==> src/rtl/alu_seq_pipe.sv <==
// alu_seq_pipe: valid/ready ALU with a registered result stage
// and an iterative restoring divider for non-zero divisors.
module alu_seq_pipe #(
  parameter int WIDTH = 32,
  parameter int TAG_W = 4,
  localparam int SHIFT_W = $clog2(WIDTH)
) (
  input  logic               clk,
  input  logic               rst_n,
  input  logic               in_valid,
  output logic               in_ready,
  input  logic [3:0]         opcode,
  input  logic [WIDTH-1:0]   input1,
  input  logic [WIDTH-1:0]   input2,
  input  logic [SHIFT_W-1:0] shiftValue,
  input  logic [TAG_W-1:0]   inTag,
  output logic               out_valid,
  input  logic               out_ready,
  output logic [WIDTH-1:0]   result,
  output logic               carryFlag,
  output logic               zeroFlag,
  output logic               divZeroFlag,
  output logic               illegalOpFlag,
  output logic [TAG_W-1:0]   outTag
);

  localparam int CW = SHIFT_W + 1;

  localparam logic [3:0] OP_ROL = 4'd0;
  localparam logic [3:0] OP_ROR = 4'd1;
  localparam logic [3:0] OP_MAX = 4'd2;
  localparam logic [3:0] OP_MIN = 4'd3;
  localparam logic [3:0] OP_ADD = 4'd4;
  localparam logic [3:0] OP_SUB = 4'd5;
  localparam logic [3:0] OP_DIV = 4'd6;
  localparam logic [3:0] OP_NOR = 4'd7;
  localparam logic [3:0] OP_OR  = 4'd8;

  typedef enum logic {IDLE, DIV_RUN} state_e;

  state_e             state_q, state_d;
  logic               out_valid_q, out_valid_d;
  logic [WIDTH-1:0]   result_q, result_d;
  logic               carry_q, carry_d;
  logic               zero_q, zero_d;
  logic               dz_q, dz_d;
  logic               ill_q, ill_d;
  logic [TAG_W-1:0]   tag_q, tag_d;
  logic [WIDTH-1:0]   rem_q, rem_d;
  logic [WIDTH-1:0]   quo_q, quo_d;
  logic [WIDTH-1:0]   dsr_q, dsr_d;
  logic [TAG_W-1:0]   dtag_q, dtag_d;
  logic [CW-1:0]      cnt_q, cnt_d;

  logic               fire;
  logic               div_long;
  logic [SHIFT_W-1:0] neg_s;
  logic [WIDTH:0]     sum_w, dif_w;
  logic [WIDTH-1:0]   sc_res;
  logic               sc_carry, sc_dz, sc_ill;
  logic [WIDTH:0]     trial, trial_sub;
  logic               q_bit;
  logic [WIDTH-1:0]   rem_n, quo_n;

  assign in_ready = (state_q == IDLE) && (!out_valid_q || out_ready);
  assign fire     = in_valid && in_ready;
  assign div_long = (opcode == OP_DIV) && (input2 != '0);

  // Rotate as two shifts; -s mod WIDTH keeps s=0 free of a WIDTH shift.
  always_comb begin
    neg_s    = '0 - shiftValue;
    sum_w    = {1'b0, input1} + {1'b0, input2};
    dif_w    = {1'b0, input1} - {1'b0, input2};
    sc_res   = '0;
    sc_carry = 1'b0;
    sc_dz    = 1'b0;
    sc_ill   = 1'b0;
    case (opcode)
      OP_ROL: sc_res = (input1 << shiftValue) | (input1 >> neg_s);
      OP_ROR: sc_res = (input1 >> shiftValue) | (input1 << neg_s);
      OP_MAX: sc_res = (input1 >= input2) ? input1 : input2;
      OP_MIN: sc_res = (input1 <= input2) ? input1 : input2;
      OP_ADD: begin
        sc_res   = sum_w[WIDTH-1:0];
        sc_carry = sum_w[WIDTH];
      end
      OP_SUB: begin
        sc_res   = dif_w[WIDTH-1:0];
        sc_carry = dif_w[WIDTH];
      end
      OP_DIV: sc_dz  = (input2 == '0);
      OP_NOR: sc_res = ~(input1 | input2);
      OP_OR:  sc_res = input1 | input2;
      default: sc_ill = 1'b1;
    endcase
  end

  always_comb begin
    state_d     = state_q;
    out_valid_d = out_valid_q;
    result_d    = result_q;
    carry_d     = carry_q;
    zero_d      = zero_q;
    dz_d        = dz_q;
    ill_d       = ill_q;
    tag_d       = tag_q;
    rem_d       = rem_q;
    quo_d       = quo_q;
    dsr_d       = dsr_q;
    dtag_d      = dtag_q;
    cnt_d       = cnt_q;

    trial     = {rem_q, quo_q[WIDTH-1]};
    trial_sub = trial - {1'b0, dsr_q};
    q_bit     = !trial_sub[WIDTH];
    rem_n     = q_bit ? trial_sub[WIDTH-1:0] : trial[WIDTH-1:0];
    quo_n     = {quo_q[WIDTH-2:0], q_bit};

    if (out_valid_q && out_ready) out_valid_d = 1'b0;

    unique case (state_q)
      IDLE: begin
        if (fire) begin
          if (div_long) begin
            state_d = DIV_RUN;
            cnt_d   = CW'(WIDTH);
            rem_d   = '0;
            quo_d   = input1;
            dsr_d   = input2;
            dtag_d  = inTag;
          end else begin
            out_valid_d = 1'b1;
            result_d    = sc_res;
            carry_d     = sc_carry;
            zero_d      = (sc_res == '0);
            dz_d        = sc_dz;
            ill_d       = sc_ill;
            tag_d       = inTag;
          end
        end
      end
      DIV_RUN: begin
        rem_d = rem_n;
        quo_d = quo_n;
        cnt_d = cnt_q - CW'(1);
        if (cnt_q == CW'(1)) begin
          state_d     = IDLE;
          out_valid_d = 1'b1;
          result_d    = quo_n;
          carry_d     = 1'b0;
          zero_d      = (quo_n == '0);
          dz_d        = 1'b0;
          ill_d       = 1'b0;
          tag_d       = dtag_q;
        end
      end
      default: state_d = IDLE;
    endcase
  end

  always_ff @(posedge clk or negedge rst_n) begin
    if (!rst_n) begin
      state_q     <= IDLE;
      out_valid_q <= 1'b0;
      result_q    <= '0;
      carry_q     <= 1'b0;
      zero_q      <= 1'b0;
      dz_q        <= 1'b0;
      ill_q       <= 1'b0;
      tag_q       <= '0;
      rem_q       <= '0;
      quo_q       <= '0;
      dsr_q       <= '0;
      dtag_q      <= '0;
      cnt_q       <= '0;
    end else begin
      state_q     <= state_d;
      out_valid_q <= out_valid_d;
      result_q    <= result_d;
      carry_q     <= carry_d;
      zero_q      <= zero_d;
      dz_q        <= dz_d;
      ill_q       <= ill_d;
      tag_q       <= tag_d;
      rem_q       <= rem_d;
      quo_q       <= quo_d;
      dsr_q       <= dsr_d;
      dtag_q      <= dtag_d;
      cnt_q       <= cnt_d;
    end
  end

  assign out_valid     = out_valid_q;
  assign result        = result_q;
  assign carryFlag     = carry_q;
  assign zeroFlag      = zero_q;
  assign divZeroFlag   = dz_q;
  assign illegalOpFlag = ill_q;
  assign outTag        = tag_q;

endmodule

==> config.mk <==
export PLATFORM = ihp-sg13g2
export DESIGN_NAME = alu_seq_pipe
export DESIGN_NICKNAME = d
export VERILOG_FILES = /design/src/rtl/alu_seq_pipe.sv
export SDC_FILE = /design/constraint.sdc
export NUM_CORES = 1
export LEC_CHECK = 0
export ABC_AREA = 1
export BUFFER_PORTS_ARGS = -buffer_cell sg13g2_buf_2
export CAP_MARGIN = 20
export CELL_PAD_IN_SITES_DETAIL_PLACEMENT = 1
export CELL_PAD_IN_SITES_GLOBAL_PLACEMENT = 1
export CORE_MARGIN = 20
export CORE_UTILIZATION = 51
export DETAILED_ROUTE_END_ITERATION = 10
export PLACE_DENSITY_LB_ADDON = 0.15
export SLEW_MARGIN = 20
export SYNTH_ARGS = -nofsm -noshare
export SYNTH_HDL_FRONTEND = slang
export SYNTH_SLANG_ARGS = --single-unit
==> constraint.sdc <==
create_clock -name clk -period 9.95 [get_ports clk]
set_input_delay 1.4925 -clock clk [delete_from_list [all_inputs] [get_ports clk]]
set_output_delay 1.4925 -clock clk [all_outputs]
set_load 0.05 [all_outputs]
# Word level (Yosys, flattened, before mapping)
# Index checks and enable logic that the tools add are counted.
[word_totals] reg_bits=148 input_bits=81 output_inout_bits=42 wordCells=105
[classes] addsub=5 magnitude_cmp=2 eq_ne=13 shifts=4 muxes=47 n_bitwise=5 n_reduce_logical=16
[op_table] cell="2-to-1 mux 32 bit" n=10
[op_table] cell="one-hot mux 32 bit (8 select lines)" n=1
[op_table] cell="one-hot mux 32 bit (2 select lines)" n=3
[op_table] cell="logical NOT 32 bit" n=3
[op_table] cell="OR 32 bit" n=3
[op_table] cell="left shift 32 x 5 -> 32 bit" n=2
[op_table] cell="right shift 32 x 5 -> 32 bit" n=2
[op_table] cell="adder 32 x 32 -> 33 bit" n=1
[op_table] cell="subtractor 32 x 32 -> 33 bit" n=1
[op_table] cell="subtractor 33 x 32 -> 33 bit" n=1
[op_table] cell="greater-or-equal comparator 32 bit" n=1
[op_table] cell="<= comparator 32 bit" n=1
[op_table] cell="inverter 32 bit" n=1
[op_table] cell="nonzero test 32 bit" n=1
[op_table] cell="2-to-1 mux 1 bit" n=19
[op_table] cell="equality test 4 x 3 -> 1 bit, second input constant" n=4
[op_table] cell="one-hot mux 1 bit (2 select lines)" n=7
[op_table] cell="2-to-1 mux 4 bit" n=3
[op_table] cell="2-to-1 mux 6 bit" n=2
[op_table] cell="one-hot mux 6 bit (2 select lines)" n=1
[op_table] cell="OR reduction 9 bit" n=1
[op_table] cell="equality test 4 x 2 -> 1 bit, second input constant" n=2
[op_table] cell="one-hot mux 4 bit (2 select lines)" n=1
[op_table] cell="equality test 6 x 1 -> 1 bit, second input constant" n=1
[op_table] cell="13 further kinds" n=20

# Depth between registers and ports, before layout
# Gate-level depths: netlist of run 1.
[depth] depth_word=8 ltp_mapped=51 ltp_nobuf=47

# Worst setup path before layout of run 1
# OpenSTA, ideal clock, no wires.
[synth_path] path_kind="in2reg" from="in input2[1]" to="reg zero_q (netlist: zeroFlag)" setup_time_ps=118 arrival_ps=4096 required_ps=9832 path_slack_ps=5736 path_stages=48 n_path_buf=4 cell_sequence="buf_8 > xnor2_1 > nand2_2 > nand2_2 > nand2_2 > nand2_2 > nand2_2 > nand2_2 > nand2_2 > nand2_2 > nand2_2 > nand2_2 > nand2_2 > nand2_2 > nand2_2 > nand2_2 > nand2_2 > nand2_2 > [12 not listed] > nand2_2 > nand2_2 > nand2_2 > nand2_2 > buf_8 > nand2_2 > nand2_2 > nand2_2 > buf_8 > buf_16 > nand2_2 > nand3_1 > nor3_2 > nand2_1 > nor2_2 > nor2b_2 > nor2b_2 > nor2b_2"
[synth_between] elab_chain_len=7 elab_cells_between_ends=17 classes_between="2 x add/sub; 2 x order compare; 1 x eq/ne; 6 x mux; 2 x bitwise; 4 x reduce/logical"
[synth_lines] item="start: declaration" line_no="14" source="input logic [WIDTH-1:0] input2,"
[synth_lines] item="<= comparator 32 bit (tied with other cells)" line_no="82" source="OP_MIN: sc_res = (input1 <= input2) ? input1 : input2;"
[synth_lines] item="2-to-1 mux 32 bit (tied with other cells)" line_no="82"
[synth_lines] item="one-hot mux 32 bit (8 select lines)" line_no="78" source="case (opcode)"
[synth_lines] item="logical NOT 32 bit" line_no="135" source="zero_d = (sc_res == '0);"
[synth_lines] item="2-to-1 mux 1 bit" line_no="124" source="if (div_long) begin"
[synth_lines] item="2-to-1 mux 1 bit" line_no="123" source="if (fire) begin"
[synth_lines] item="one-hot mux 1 bit (2 select lines)" line_no="121" source="unique case (state_q)"
[synth_lines] item="end signal: assignment" line_no="181" source="zero_q <= zero_d;"
[synth_lines] item="end: declaration" line_no="45" source="logic zero_q, zero_d;"
# Parallel ways exist; a longest one is shown, timed or not. The select of a mux whose other input is x is not followed.
# A chain may end at the register's enable or synchronous reset.

# Worst setup path in the final report of run 1
[layout_path] from="in input1[1]" to="reg zero_q (netlist: zeroFlag)"
[layout_between] elab_chain_len=7 elab_cells_between_ends=19 classes_between="2 x add/sub; 2 x order compare; 4 x shift; 6 x mux; 4 x bitwise; 1 x reduce/logical"
[layout_lines] item="start: declaration" line_no="13" source="input logic [WIDTH-1:0] input1,"
[layout_lines] item="<= comparator 32 bit (tied with other cells)" line_no="82"
[layout_lines] item="2-to-1 mux 32 bit (tied with other cells)" line_no="82"
[layout_lines] item="one-hot mux 32 bit (8 select lines) *" line_no="78"
[layout_lines] item="logical NOT 32 bit *" line_no="135"
[layout_lines] item="2-to-1 mux 1 bit *" line_no="124"
[layout_lines] item="2-to-1 mux 1 bit *" line_no="123"
[layout_lines] item="one-hot mux 1 bit (2 select lines) *" line_no="121"
# Mark *: on every way between the ends. The rest lies on a longest branch, timed or not. The select of a mux whose other input is x is not followed.

==> key figures, run 1 <==
Status
  – Outcome: finished, violations left
  – Failing checks: fanout limit

Layout
  – Area Overhead vs Synth: 4.60%
  – Finished Core Util: 0.542
  – NumNets Final: around 3.4k
  – Fraction of layout cells with a size suffix above 1: 0.0964
  – Ant diodes: 0

Timing
  – Final Hold Vio Count: 0
  – Hold_ws: 0.291 ns
  – Max-fanout violation count: 1
  – Worst rel slew slack: 0.716
  – Fmax achieved: between 200 and 250 MHz
  – Final setup TNS: 0 ns
  – RSZ-0062 raised after global routing: no
  – # setup viols final: 0
  – Tmin final: between 4 and 5 ns
  – Slew @ Worst Pin: between 0.7 and 0.8 ns
  – Fin Clk Skew: 0.0222 ns
  – Post-route setup slack: ~5.2 ns
  – Final slew viol count: 0
  – Fin crit share: 0.482

Logic synthesis
  – Mapped cell area: about 34000 um^2
  – Top_reg_cell synth: dfrbpq_1
  – Simple-gate area share of the yosys netlist: 0.365
  – Synth Area per Inst: approximately 11 um^2
  – Xor/xnor cell area share of the yosys netlist: 0.0194
  – Syn nets: roughly 3.3k
  – Cells after Synth: between 3k and 4k
  – FF+latch count, synth: approximately 150
  – Post-synthesis compound-gate area fraction: 0.234
  – Largest family of logic cells by synthesized area: simple AND/OR/NAND/NOR gates
  – Netlist cell types: 40
  – Mux contribution to synthesized area: 0.0178
  – Synth Warn #: 1
  – Share of the yosys chip area belonging to registers: 0.215

CTS
  – Total CTS buffers: between 40 and 50
  – CTS resizes: 0
  – Post-CTS setup buffers: 0
  – Clk slew on worst S/H paths: approximately 0.030 ns
  – Root buf cell: buf_8
  – # clock sinks: 148
  – H-tree depth: 5
  – Clock buffer depth: 3
  – CTS tree: built
  – Clk Latency, worst-skew pair: 0.39 ns
  – # hold bufs at CTS: 0

Critical path
  – Sum of buffers and inverters on the critical path: 2
  – Nature of the critical path startpoint: input pin
  – Largest fanout on the critical path: 8
  – Largest delay share family, worst path: simple AND/OR/NAND/NOR gates
  – Reg2reg setup slack: roughly 5.6 ns
  – Slowest cell on crit path: buf_1
  – Arrival time worst endpoint: between 5 and 6 ns
  – Reg-to-reg endpoint: rem_q[11]
  – Crit path from: input1[1]
  – FF-to-FF path depth: 42
  – Worst Setup Path Type: input pin to flip-flop
  – Worst EP required: between 10 and 15 ns
  – Critical R2R Launch: rem_q[0]
  – Critical Path Sink Type: flip-flop
  – Crit path largest cell delay: approximately 0.26 ns
  – Top cell by count, worst path: nand2_2

Routing
  – Routed vias: around 24k
  – Metal4 routed WL: approximately 11000 um
  – DR pass1 iterations: 5
  – Total wire length: between 100000 and 150000 um
  – Drt drc: 0
  – Metal3 WL post-DR: ~50000 um
  – Wl on Metal2: 55000 um
  – Vias per cell: 6.99
  – Avg WL per Cell: 34.3 um
  – DRT iter0 DRCs: 2097
  – Antenna Violating Nets Remaining: 0
  – Max Used Layer: Metal5

Pwr
  – Static leakage: between 1500 and 2000 nW
  – Max VDD drop: approximately 0.0021 V
  – PwrDens: roughly 80 nW/um^2

Global route
  – Number of global-route vias before repair: roughly 23k
  – First-pass GRT wire length: around 170000 um
  – Remaining global-route overflow: 0
  – Total GRT Usage: 0.168
  – Initial antenna violation count: 0
  – Largest net degree at the start of global routing: 17

Hold path
  – Critical hold path startpoint: result[30]
  – Hold path depth: 2
  – Worst hold path endpoint: result[30]
  – Hold WC Path Type: flip-flop to flip-flop

Place
  – Place WS: between 4 and 5 ns
  – RePlAce Congestion: approximately 0.63
  – Buffers on Ports: between 100 and 150
  – Post-DP HPWL: roughly 95000 um

Die
  – Total die area: 88200 um^2
  – Core area: approximately 65000 um^2
  – Initial Util: 0.519
  – Die Wd: 297 um
  – Rows: 67
  – Die height: approximately 300 um
  – Tapcells: 0
  – I/O pin total: approximately 120

Job
  – Max-cap violations: 0
synth_stat cells (26+ instances only):
| master | number | share of area |
|---|---|---|
| buf_1 | 188 | 0.041 |
| buf_8 | 44 | 0.031 |
| nor2_2 | 27 | 0.0087 |
| nor4_1 | 27 | 0.0087 |
| xnor2_1 | 33 | 0.014 |
| o21ai_1 | 355 | 0.096 |
| a221oi_1 | 26 | 0.011 |
| nand2_2 | 79 | 0.026 |
| a21oi_1 | 380 | 0.10 |
| a22oi_1 | 51 | 0.016 |
| nor2_1 | 333 | 0.072 |
| inv_2 | 31 | 0.0067 |
| nand4_1 | 26 | 0.0084 |
| dfrbpq_1 | 148 | 0.22 |
| nand2_1 | 696 | 0.15 |
| inv_1 | 324 | 0.052 |
| mux2_1 | 32 | 0.017 |
| nand3_1 | 153 | 0.041 |
| nand2b_1 | 88 | 0.024 |
| nor3_1 | 31 | 0.0084 |
cell families after synthesis:
kind of cell	count (synthesis)
AOI/OAI and AO/OA	833
xor gates and xnor gates	45
buffers and inverters	615
DFF	148
muxes	33
and+or+nand+nor	1518
state kept, by name, summed over array words and instances, names as in the netlist:
register       count
state_q            1
dsr_q             32
zeroFlag           1
dtag_q             4
result            32
outTag             4
carryFlag          1
illegalOpFlag      1
divZeroFlag        1
rem_q             32
cnt_q              6
quo_q             32
out_valid          1
final cells by class:
| class | instances | area [um^2] |
|---|---|---|
| clock buffers | 49 | 1500 |
| fillers | 5328 | 29700 |
| inverters | 358 | 2040 |
| multi-input cells | 2429 | 21400 |
| flip-flops and latches | 148 | 7250 |
| repair buffers | 375 | 2940 |
| clock inverters | 12 | 65.3 |
worst register-to-register path, delay by kind of cell (launching register included):
family | cells | stage delay, ns
buffers and inverters | 5 | 1.08
AND/OR/NAND/NOR | 31 | 2.13
flip-flops | 1 | 0.19
AO/OA/AOI/OAI | 6 | 0.85
stage by stage:
step | cell area [um^2] | total power, W | instances
detailed placement | 33600 | 0.00199 | 3310
global placement | 33600 | 0.00194 | 3310
global route | 35200 | 0.00289 | 3371
CTS | 35200 | 0.00272 | 3371
floorplan | 33700 | 0.00177 | 3192
finish | 35200 | 0.00275 | 3371
worst max path at each step:
stage,to,depth (start not counted)
6_report,zeroFlag,47
5_1_grt,zeroFlag,47
4_1_cts,zeroFlag,47
3_5_place_dp,zeroFlag,47
3_3_place_gp,zeroFlag,48
2_1_floorplan,zeroFlag,48
per-layer routing:
metal	global-route usage	vias to the layer above
Metal5	0.000734	-
Metal3	0.253	1385
Metal4	0.0117	48
Metal1	-	10800
Metal2	0.425	11300
layout by cell type (no fill, tap or decap), types with 51 or more instances in the layout:
master and instances:
nand2_1 696, a21oi_1 380, o21ai_1 355, inv_1 336
nor2_1 333, buf_1 253, nand3_1 153, dfrbpq_1 148
buf_2 122, nand2b_1 88, nand2_2 79, a22oi_1 51
where the power goes:
| part | internal (W) | total, W | switching (W) |
|---|---|---|---|
| registers | 0.000964 | 0.00103 | 0.0000699 |
| clock network | 0.000481 | 0.000720 | 0.000238 |
| logic | 0.000320 | 0.000995 | 0.000675 |
No activity file was read; power rests on OpenSTA's default activity.
==> run 2, diff against run 1 <==
--- a/config.mk
+++ b/config.mk
@@ -11,7 +11,7 @@
 export CELL_PAD_IN_SITES_DETAIL_PLACEMENT = 1
 export CELL_PAD_IN_SITES_GLOBAL_PLACEMENT = 1
 export CORE_MARGIN = 20
-export CORE_UTILIZATION = 51
+export CORE_UTILIZATION = 47
 export DETAILED_ROUTE_END_ITERATION = 10
 export PLACE_DENSITY_LB_ADDON = 0.15
 export SLEW_MARGIN = 20
==> constraint.sdc (replaced) <==
create_clock -name clk -period 5 [get_ports clk]
set_input_delay 0.75 -clock clk [delete_from_list [all_inputs] [get_ports clk]]
set_output_delay 0.75 -clock clk [all_outputs]
set_load 0.05 [all_outputs]
==> run 2 against run 1 <==
Against the previous run: the run still ends with fanout limit unresolved; total power increased by 96%; global-route usage decreased by 1.2 points; worst hold slack better by 0.0014 ns; cell area is essentially flat; wire length decreased by 0.29%; worst setup slack lost 4.4 ns; final cell count hardly changed; utilization decreased by 4.5 points; critical path depth is 2 higher; combinational power is 95% higher; clock-buffer cell count unchanged; sequential power up 99%; critical endpoint unchanged; largest cell class unchanged; largest power group unchanged.
==> key figures, run 2 (synthesized netlist as in run 1, its figures left out) <==
Timing
  – Tmin final: roughly 4.2 ns
  – Final Hold Vio Count: 0 (unchanged)
  – Worst rel slew slack: 0.791 (was 0.716)
  – Slew @ Worst Pin: 0.524 ns (was 0.712 ns)
  – Final setup TNS: 0 ns (unchanged)
  – RSZ-0062 raised after global routing: no (unchanged)
  – # setup viols final: 0 (unchanged)
  – Hold_ws: 0.292 ns (was 0.291 ns)
  – Fin crit share: 0.844
  – Max-fanout violation count: 1 (unchanged)
  – Fin Clk Skew: 0.0146 ns (was 0.0222 ns)
  – Final slew viol count: 0 (unchanged)
  – Fmax achieved: 237 MHz

CTS
  – Total CTS buffers: 49 (unchanged)
  – Post-CTS setup buffers: 0 (unchanged)
  – # hold bufs at CTS: 0 (unchanged)
  – Root buf cell: buf_8 (unchanged)
  – H-tree depth: 5 (unchanged)
  – CTS tree: built (unchanged)
  – # clock sinks: 148 (unchanged)
  – CTS resizes: 0 (unchanged)
  – Clk slew on worst S/H paths: 0.03 ns (about the same)
  – Clock buffer depth: 3 (unchanged)
  – Clk Latency, worst-skew pair: 0.38 ns (was 0.39 ns)

Global route
  – Number of global-route vias before repair: 22.2k (was 22.6k)
  – Initial antenna violation count: 0 (unchanged)
  – Total GRT Usage: 0.156 (was 0.168)
  – Remaining global-route overflow: 0 (unchanged)
  – First-pass GRT wire length: 169000 um (was 171000 um)
  – Largest net degree at the start of global routing: 17 (unchanged)

Place
  – Post-DP HPWL: 97100 um (was 95400 um)
  – RePlAce Congestion: 0.636 (was 0.627)
  – Buffers on Ports: 122 (unchanged)
  – Cell Area, Placed: 33700 um^2 (was 33600 um^2)

Layout
  – NumNets Final: 3443 (was 3442)
  – Commonest non-fill, non-tap cells in the layout: nand2_1 (696), a21oi_1 (380), o21ai_1 (355) (unchanged)
  – Fraction of layout cells with a size suffix above 1: 0.0970 (was 0.0964)
  – Finished Cell Area: 35200 um^2 (about the same)
  – Finished Core Util: 0.498 (was 0.542)
  – Ant diodes: 0 (unchanged)
  – Area Overhead vs Synth: 4.63% (was 4.60%)
  – Most common cell after layout, fill and taps aside: nand2_1 (unchanged)

Critical path
  – Largest fanout on the critical path: 8 (unchanged)
  – Critical Path Sink Type: flip-flop (unchanged)
  – Nature of the critical path startpoint: input pin (unchanged)
  – Reg-to-reg endpoint: zeroFlag (was rem_q[11])
  – Arrival time worst endpoint: 4.48 ns (was 5.06 ns)
  – Critical R2R Launch: quo_q[31] (was rem_q[0])
  – Crit path largest cell delay: 0.24 ns (was 0.26 ns)
  – Reg2reg setup slack: 1.16 ns (was 5.59 ns)
  – Worst EP required: 5.26 ns (was 10.21 ns)
  – FF-to-FF path depth: 42 (unchanged)
  – Top cell by count, worst path: nand2_2 (unchanged)
  – Slowest cell on crit path: buf_1 (unchanged)
  – Worst Setup Path Type: input pin to flip-flop (unchanged)

Pwr
  – Total chip power: 0.00540 W (was 0.00275 W)
  – PwrDens: 153 nW/um^2 (was 78.1 nW/um^2)
  – Max VDD drop: 0.00725 V (was 0.00215 V)
  – Static leakage: 1990 nW (was 1600 nW)

Die
  – Core area: 70700 um^2 (was 64900 um^2)
  – Die Wd: 308 um (was 297 um)
  – Tapcells: 0 (unchanged)
  – I/O pin total: 123 (unchanged)
  – Total die area: 94600 um^2 (was 88200 um^2)
  – Initial Util: 0.476 (was 0.519)
  – Rows: 70 (was 67)
  – Die height: 308 um (was 297 um)

Routing
  – Routed vias: 23.4k (was 23.6k)
  – Total wire length: 115000 um (was 116000 um)
  – Drt drc: 0 (unchanged)
  – DRT iter0 DRCs: 2152 (was 2097)
  – DR pass1 iterations: 5 (unchanged)
  – Avg WL per Cell: 34.2 um (was 34.3 um)
  – Antenna Violating Nets Remaining: 0 (unchanged)
  – Vias per cell: 6.92 (was 6.99)

Job
  – Max-cap violations: 0 (unchanged)

Hold path
  – Critical hold path startpoint: result[17] (was result[30])
  – Worst hold path endpoint: result[17] (was result[30])
  – Hold WC Path Type: flip-flop to flip-flop (unchanged)
  – Hold path depth: 2 (unchanged)

Status
  – Failing checks: fanout limit (unchanged)
  – Outcome: finished, violations left (unchanged)
run 2: how the worst max path moves through the flow:
stage                     endpoint       from  slack (ns)
final                     zeroFlag  input1[0]        0.78
after global routing      zeroFlag  input1[1]        0.54
after CTS                 zeroFlag  input1[1]        0.88
after detailed placement  zeroFlag  input1[1]        0.49
after global placement    zeroFlag  input1[0]        0.67
after floorplan           zeroFlag  input2[1]        1.53
run 2: final cells by class:
type,instances,area (um^2)
Fill cell,5726,35500
Timing Repair Buffer,376,2950
Inverter,358,2040
Sequential cell,148,7250
Clock buffer,49,1500
Multi-Input combinational cell,2429,21400
Clock inverter,12,65.3
run 2: metrics by stage:
step / instances / setup WS (ns)
6_report: 3372 / 0.782
2_1_floorplan: 3192 / 1.53
5_1_grt: 3372 / 0.538
3_5_place_dp: 3311 / 0.485
3_3_place_gp: 3311 / 0.671
4_1_cts: 3372 / 0.878
run 2: power by group:
group	internal, W	switching, W
clock network	0.000956	0.000443
registers	0.00192	0.000135
logic	0.000640	0.00130
run 2: critical path, delay by kind of cell:
kind | cells | cell delay (ns)
simple gates | 45 | 3.07
buf+inv | 4 | 0.63
run 2: routing by layer:
layer   GRT usage  routed length (um)
Metal2      0.399               56300
Metal3      0.224               46600
Metal4     0.0215               12100
Metal5   0.000654                 317
==> run 3, diff against run 2 <==
==> constraint.sdc (replaced) <==
create_clock -name clk -period 3.9 [get_ports clk]
set_input_delay 0.585 -clock clk [delete_from_list [all_inputs] [get_ports clk]]
set_output_delay 0.585 -clock clk [all_outputs]
set_load 0.05 [all_outputs]
==> run 3 against run 2 <==
Against the previous run: the flow still finishes with violations (fanout limit); critical path depth is 1 lower; global-route usage is 0.25 points higher; utilization is 0.60 points higher; final cell count is 1.2% higher; clock power is 28% higher; sequential share of layout area is 0.25 points lower; total power is 30% higher; worst hold slack better by 0.0013 ns; wire length is 1.6% higher; clock skew is 0.0050 ns lower; first-iteration DRC count is 3.7% lower.
==> key figures, run 3 (synthesized netlist as in run 1, its figures left out) <==
Status
  – Outcome: finished, violations left (unchanged)
  – Failing checks: fanout limit (unchanged)

Layout
  – Finished Cell Area: 35700 um^2 (was 35200 um^2)
  – Post-Layout Cell Count: 3411 (was 3372)
  – Fraction of layout cells with a size suffix above 1: 0.104 (was 0.0970)
  – Area Overhead vs Synth: 5.90% (was 4.63%)
  – Commonest non-fill, non-tap cells in the layout: nand2_1 (696), a21oi_1 (380), o21ai_1 (355) (unchanged)
  – Ant diodes: 0 (unchanged)
  – NumNets Final: 3482 (was 3443)
  – Most common cell after layout, fill and taps aside: nand2_1 (unchanged)
  – Fillers: 5823 (was 5726)

Place
  – Post-DP HPWL: 98700 um (was 97100 um)
  – Placed cell count: 3345 (was 3311)
  – Cell Area, Placed: 34000 um^2 (was 33700 um^2)
  – Place WS: -0.0192 ns (was 0.485 ns)
  – Buffers on Ports: 122 (unchanged)
  – RePlAce Congestion: 0.597 (was 0.636)

Critical path
  – Worst Setup Path Type: input pin to flip-flop (unchanged)
  – Worst EP required: 4.16 ns (was 5.26 ns)
  – Largest fanout on the critical path: 7 (was 8)
  – Arrival time worst endpoint: 3.85 ns (was 4.48 ns)
  – Largest delay share family, worst path: simple AND/OR/NAND/NOR gates (unchanged)
  – Critical Path Sink Type: flip-flop (unchanged)
  – Nature of the critical path startpoint: input pin (unchanged)
  – Slowest cell on crit path: xnor2_1 (was buf_1)
  – Top cell by count, worst path: nand2_2 (unchanged)
  – Sum of buffers and inverters on the critical path: 3 (was 4)
  – Crit path largest cell delay: 0.16 ns (was 0.24 ns)

Pwr
  – Max VDD drop: 0.00490 V (was 0.00725 V)
  – Static leakage: 1940 nW (was 1990 nW)
  – Total chip power: 0.00701 W (was 0.00540 W)
  – PwrDens: 197 nW/um^2 (was 153 nW/um^2)

CTS
  – Clk Latency, worst-skew pair: 0.38 ns (about the same)
  – H-tree depth: 5 (unchanged)
  – CTS tree: built (unchanged)
  – Clock buffer depth: 3 (unchanged)
  – Total CTS buffers: 49 (unchanged)
  – Clk slew on worst S/H paths: 0.03 ns (about the same)
  – Root buf cell: buf_8 (unchanged)
  – # clock sinks: 148 (unchanged)

Routing
  – Drt drc: 0 (unchanged)
  – DR pass1 iterations: 5 (unchanged)
  – Avg WL per Cell: 34.4 um (was 34.2 um)
  – Routed vias: 23.6k (was 23.4k)
  – DRT iter0 DRCs: 2072 (was 2152)
  – Antenna Violating Nets Remaining: 0 (unchanged)
  – Total wire length: 117000 um (was 115000 um)
  – Vias per cell: 6.91 (was 6.92)

Timing
  – Final Hold Vio Count: 0 (unchanged)
  – Post-route setup slack: 0.309 ns (was 0.782 ns)
  – Final setup TNS: 0 ns (unchanged)
  – Fin Clk Skew: 0.00965 ns (was 0.0146 ns)
  – Tmin final: 3.59 ns
  – Slew @ Worst Pin: 0.538 ns (was 0.524 ns)
  – Fmax achieved: approximately 280 MHz
  – # setup viols final: 0 (unchanged)
  – Max-fanout violation count: 1 (unchanged)
  – Final slew viol count: 0 (unchanged)
  – Worst rel slew slack: 0.786 (was 0.791)
  – RSZ-0062 raised after global routing: no (unchanged)
  – Fin crit share: 0.921

Die
  – Tapcells: 0 (unchanged)
  – Die height: 308 um (unchanged)
  – Rows: 70 (unchanged)
  – Die Wd: 308 um (unchanged)
  – Initial Util: 0.476 (unchanged)
  – Core area: 70700 um^2 (unchanged)
  – Total die area: 94600 um^2 (unchanged)
  – I/O pin total: 123 (unchanged)

Hold path
  – Hold WC Path Type: flip-flop to flip-flop (unchanged)

Global route
  – Number of global-route vias before repair: 22.4k (was 22.2k)
  – Largest net degree at the start of global routing: 17 (unchanged)
  – Total GRT Usage: 0.159 (was 0.156)
  – Initial antenna violation count: 0 (unchanged)
  – Remaining global-route overflow: 0 (unchanged)
  – First-pass GRT wire length: 172000 um (was 169000 um)

Job
  – Max-cap violations: 0 (unchanged)
## run 3: per-stage QoR
| step | hold slack, ns | util |
|---|---|---|
| floorplan | 0.267 | - |
| global placement | 0.281 | 0.481 |
| detailed placement | 0.284 | 0.481 |
| CTS | 0.292 | 0.503 |
| global route | 0.299 | 0.504 |
| finish | 0.294 | 0.504 |
## run 3: worst paths after layout
check	from	endpoint	slack, ns	cells past startpoint
hold / removal	result[30]	result[30]	0.29	2
setup / recovery	input1[1]	zeroFlag	0.31	48
hold reg to reg	result[30]	result[30]	0.29	2
setup reg to reg	quo_q[31]	zeroFlag	0.46	42
min in group asynchronous	rst_n	cnt_q[2]	0.44	1
max in group asynchronous	rst_n	result[10]	2.41	5
## run 3: area by class of cell
class / count / area (um^2) / area share
Clock buffer: 49 / 1500 / 0.0422
Clock inverter: 12 / 65.3 / 0.00183
Sequential cell: 148 / 7250 / 0.203
Timing Repair Buffer: 415 / 3380 / 0.0948
Multi-Input combinational cell: 2429 / 21400 / 0.601
Inverter: 358 / 2040 / 0.0571
## run 3: worst reg2reg max path: cells and delay by family (launching register included)
kind	cells	stage delay, ns
AOI/OAI and AO/OA	4	0.44
and+or+nand+nor	35	2.43
buffers and inverters	3	0.24
DFF	1	0.21
## run 3: power breakdown
group	switching [W]	internal, W	total, W
clock	0.000561	0.00123	0.00179
combinational	0.00170	0.000891	0.00259
sequential	0.000171	0.00246	0.00263
total	0.00243	0.00458	0.00701
## run 3: layer usage
layer / vias to the layer above / track usage / wire length (um)
Metal1: 10900 / - / -
Metal2: 11200 / 0.409 / 57000
Metal3: 1446 / 0.222 / 46200
Metal4: 34 / 0.0248 / 13500
Metal5: - / 0.00138 / 508
## run 3: repair_timing
item,CTS,global route
resized for setup,0,7
setup buffers,0,5
hold buffers,0,0
setup endpoints to repair,0,35
hold endpoints to repair,0,0
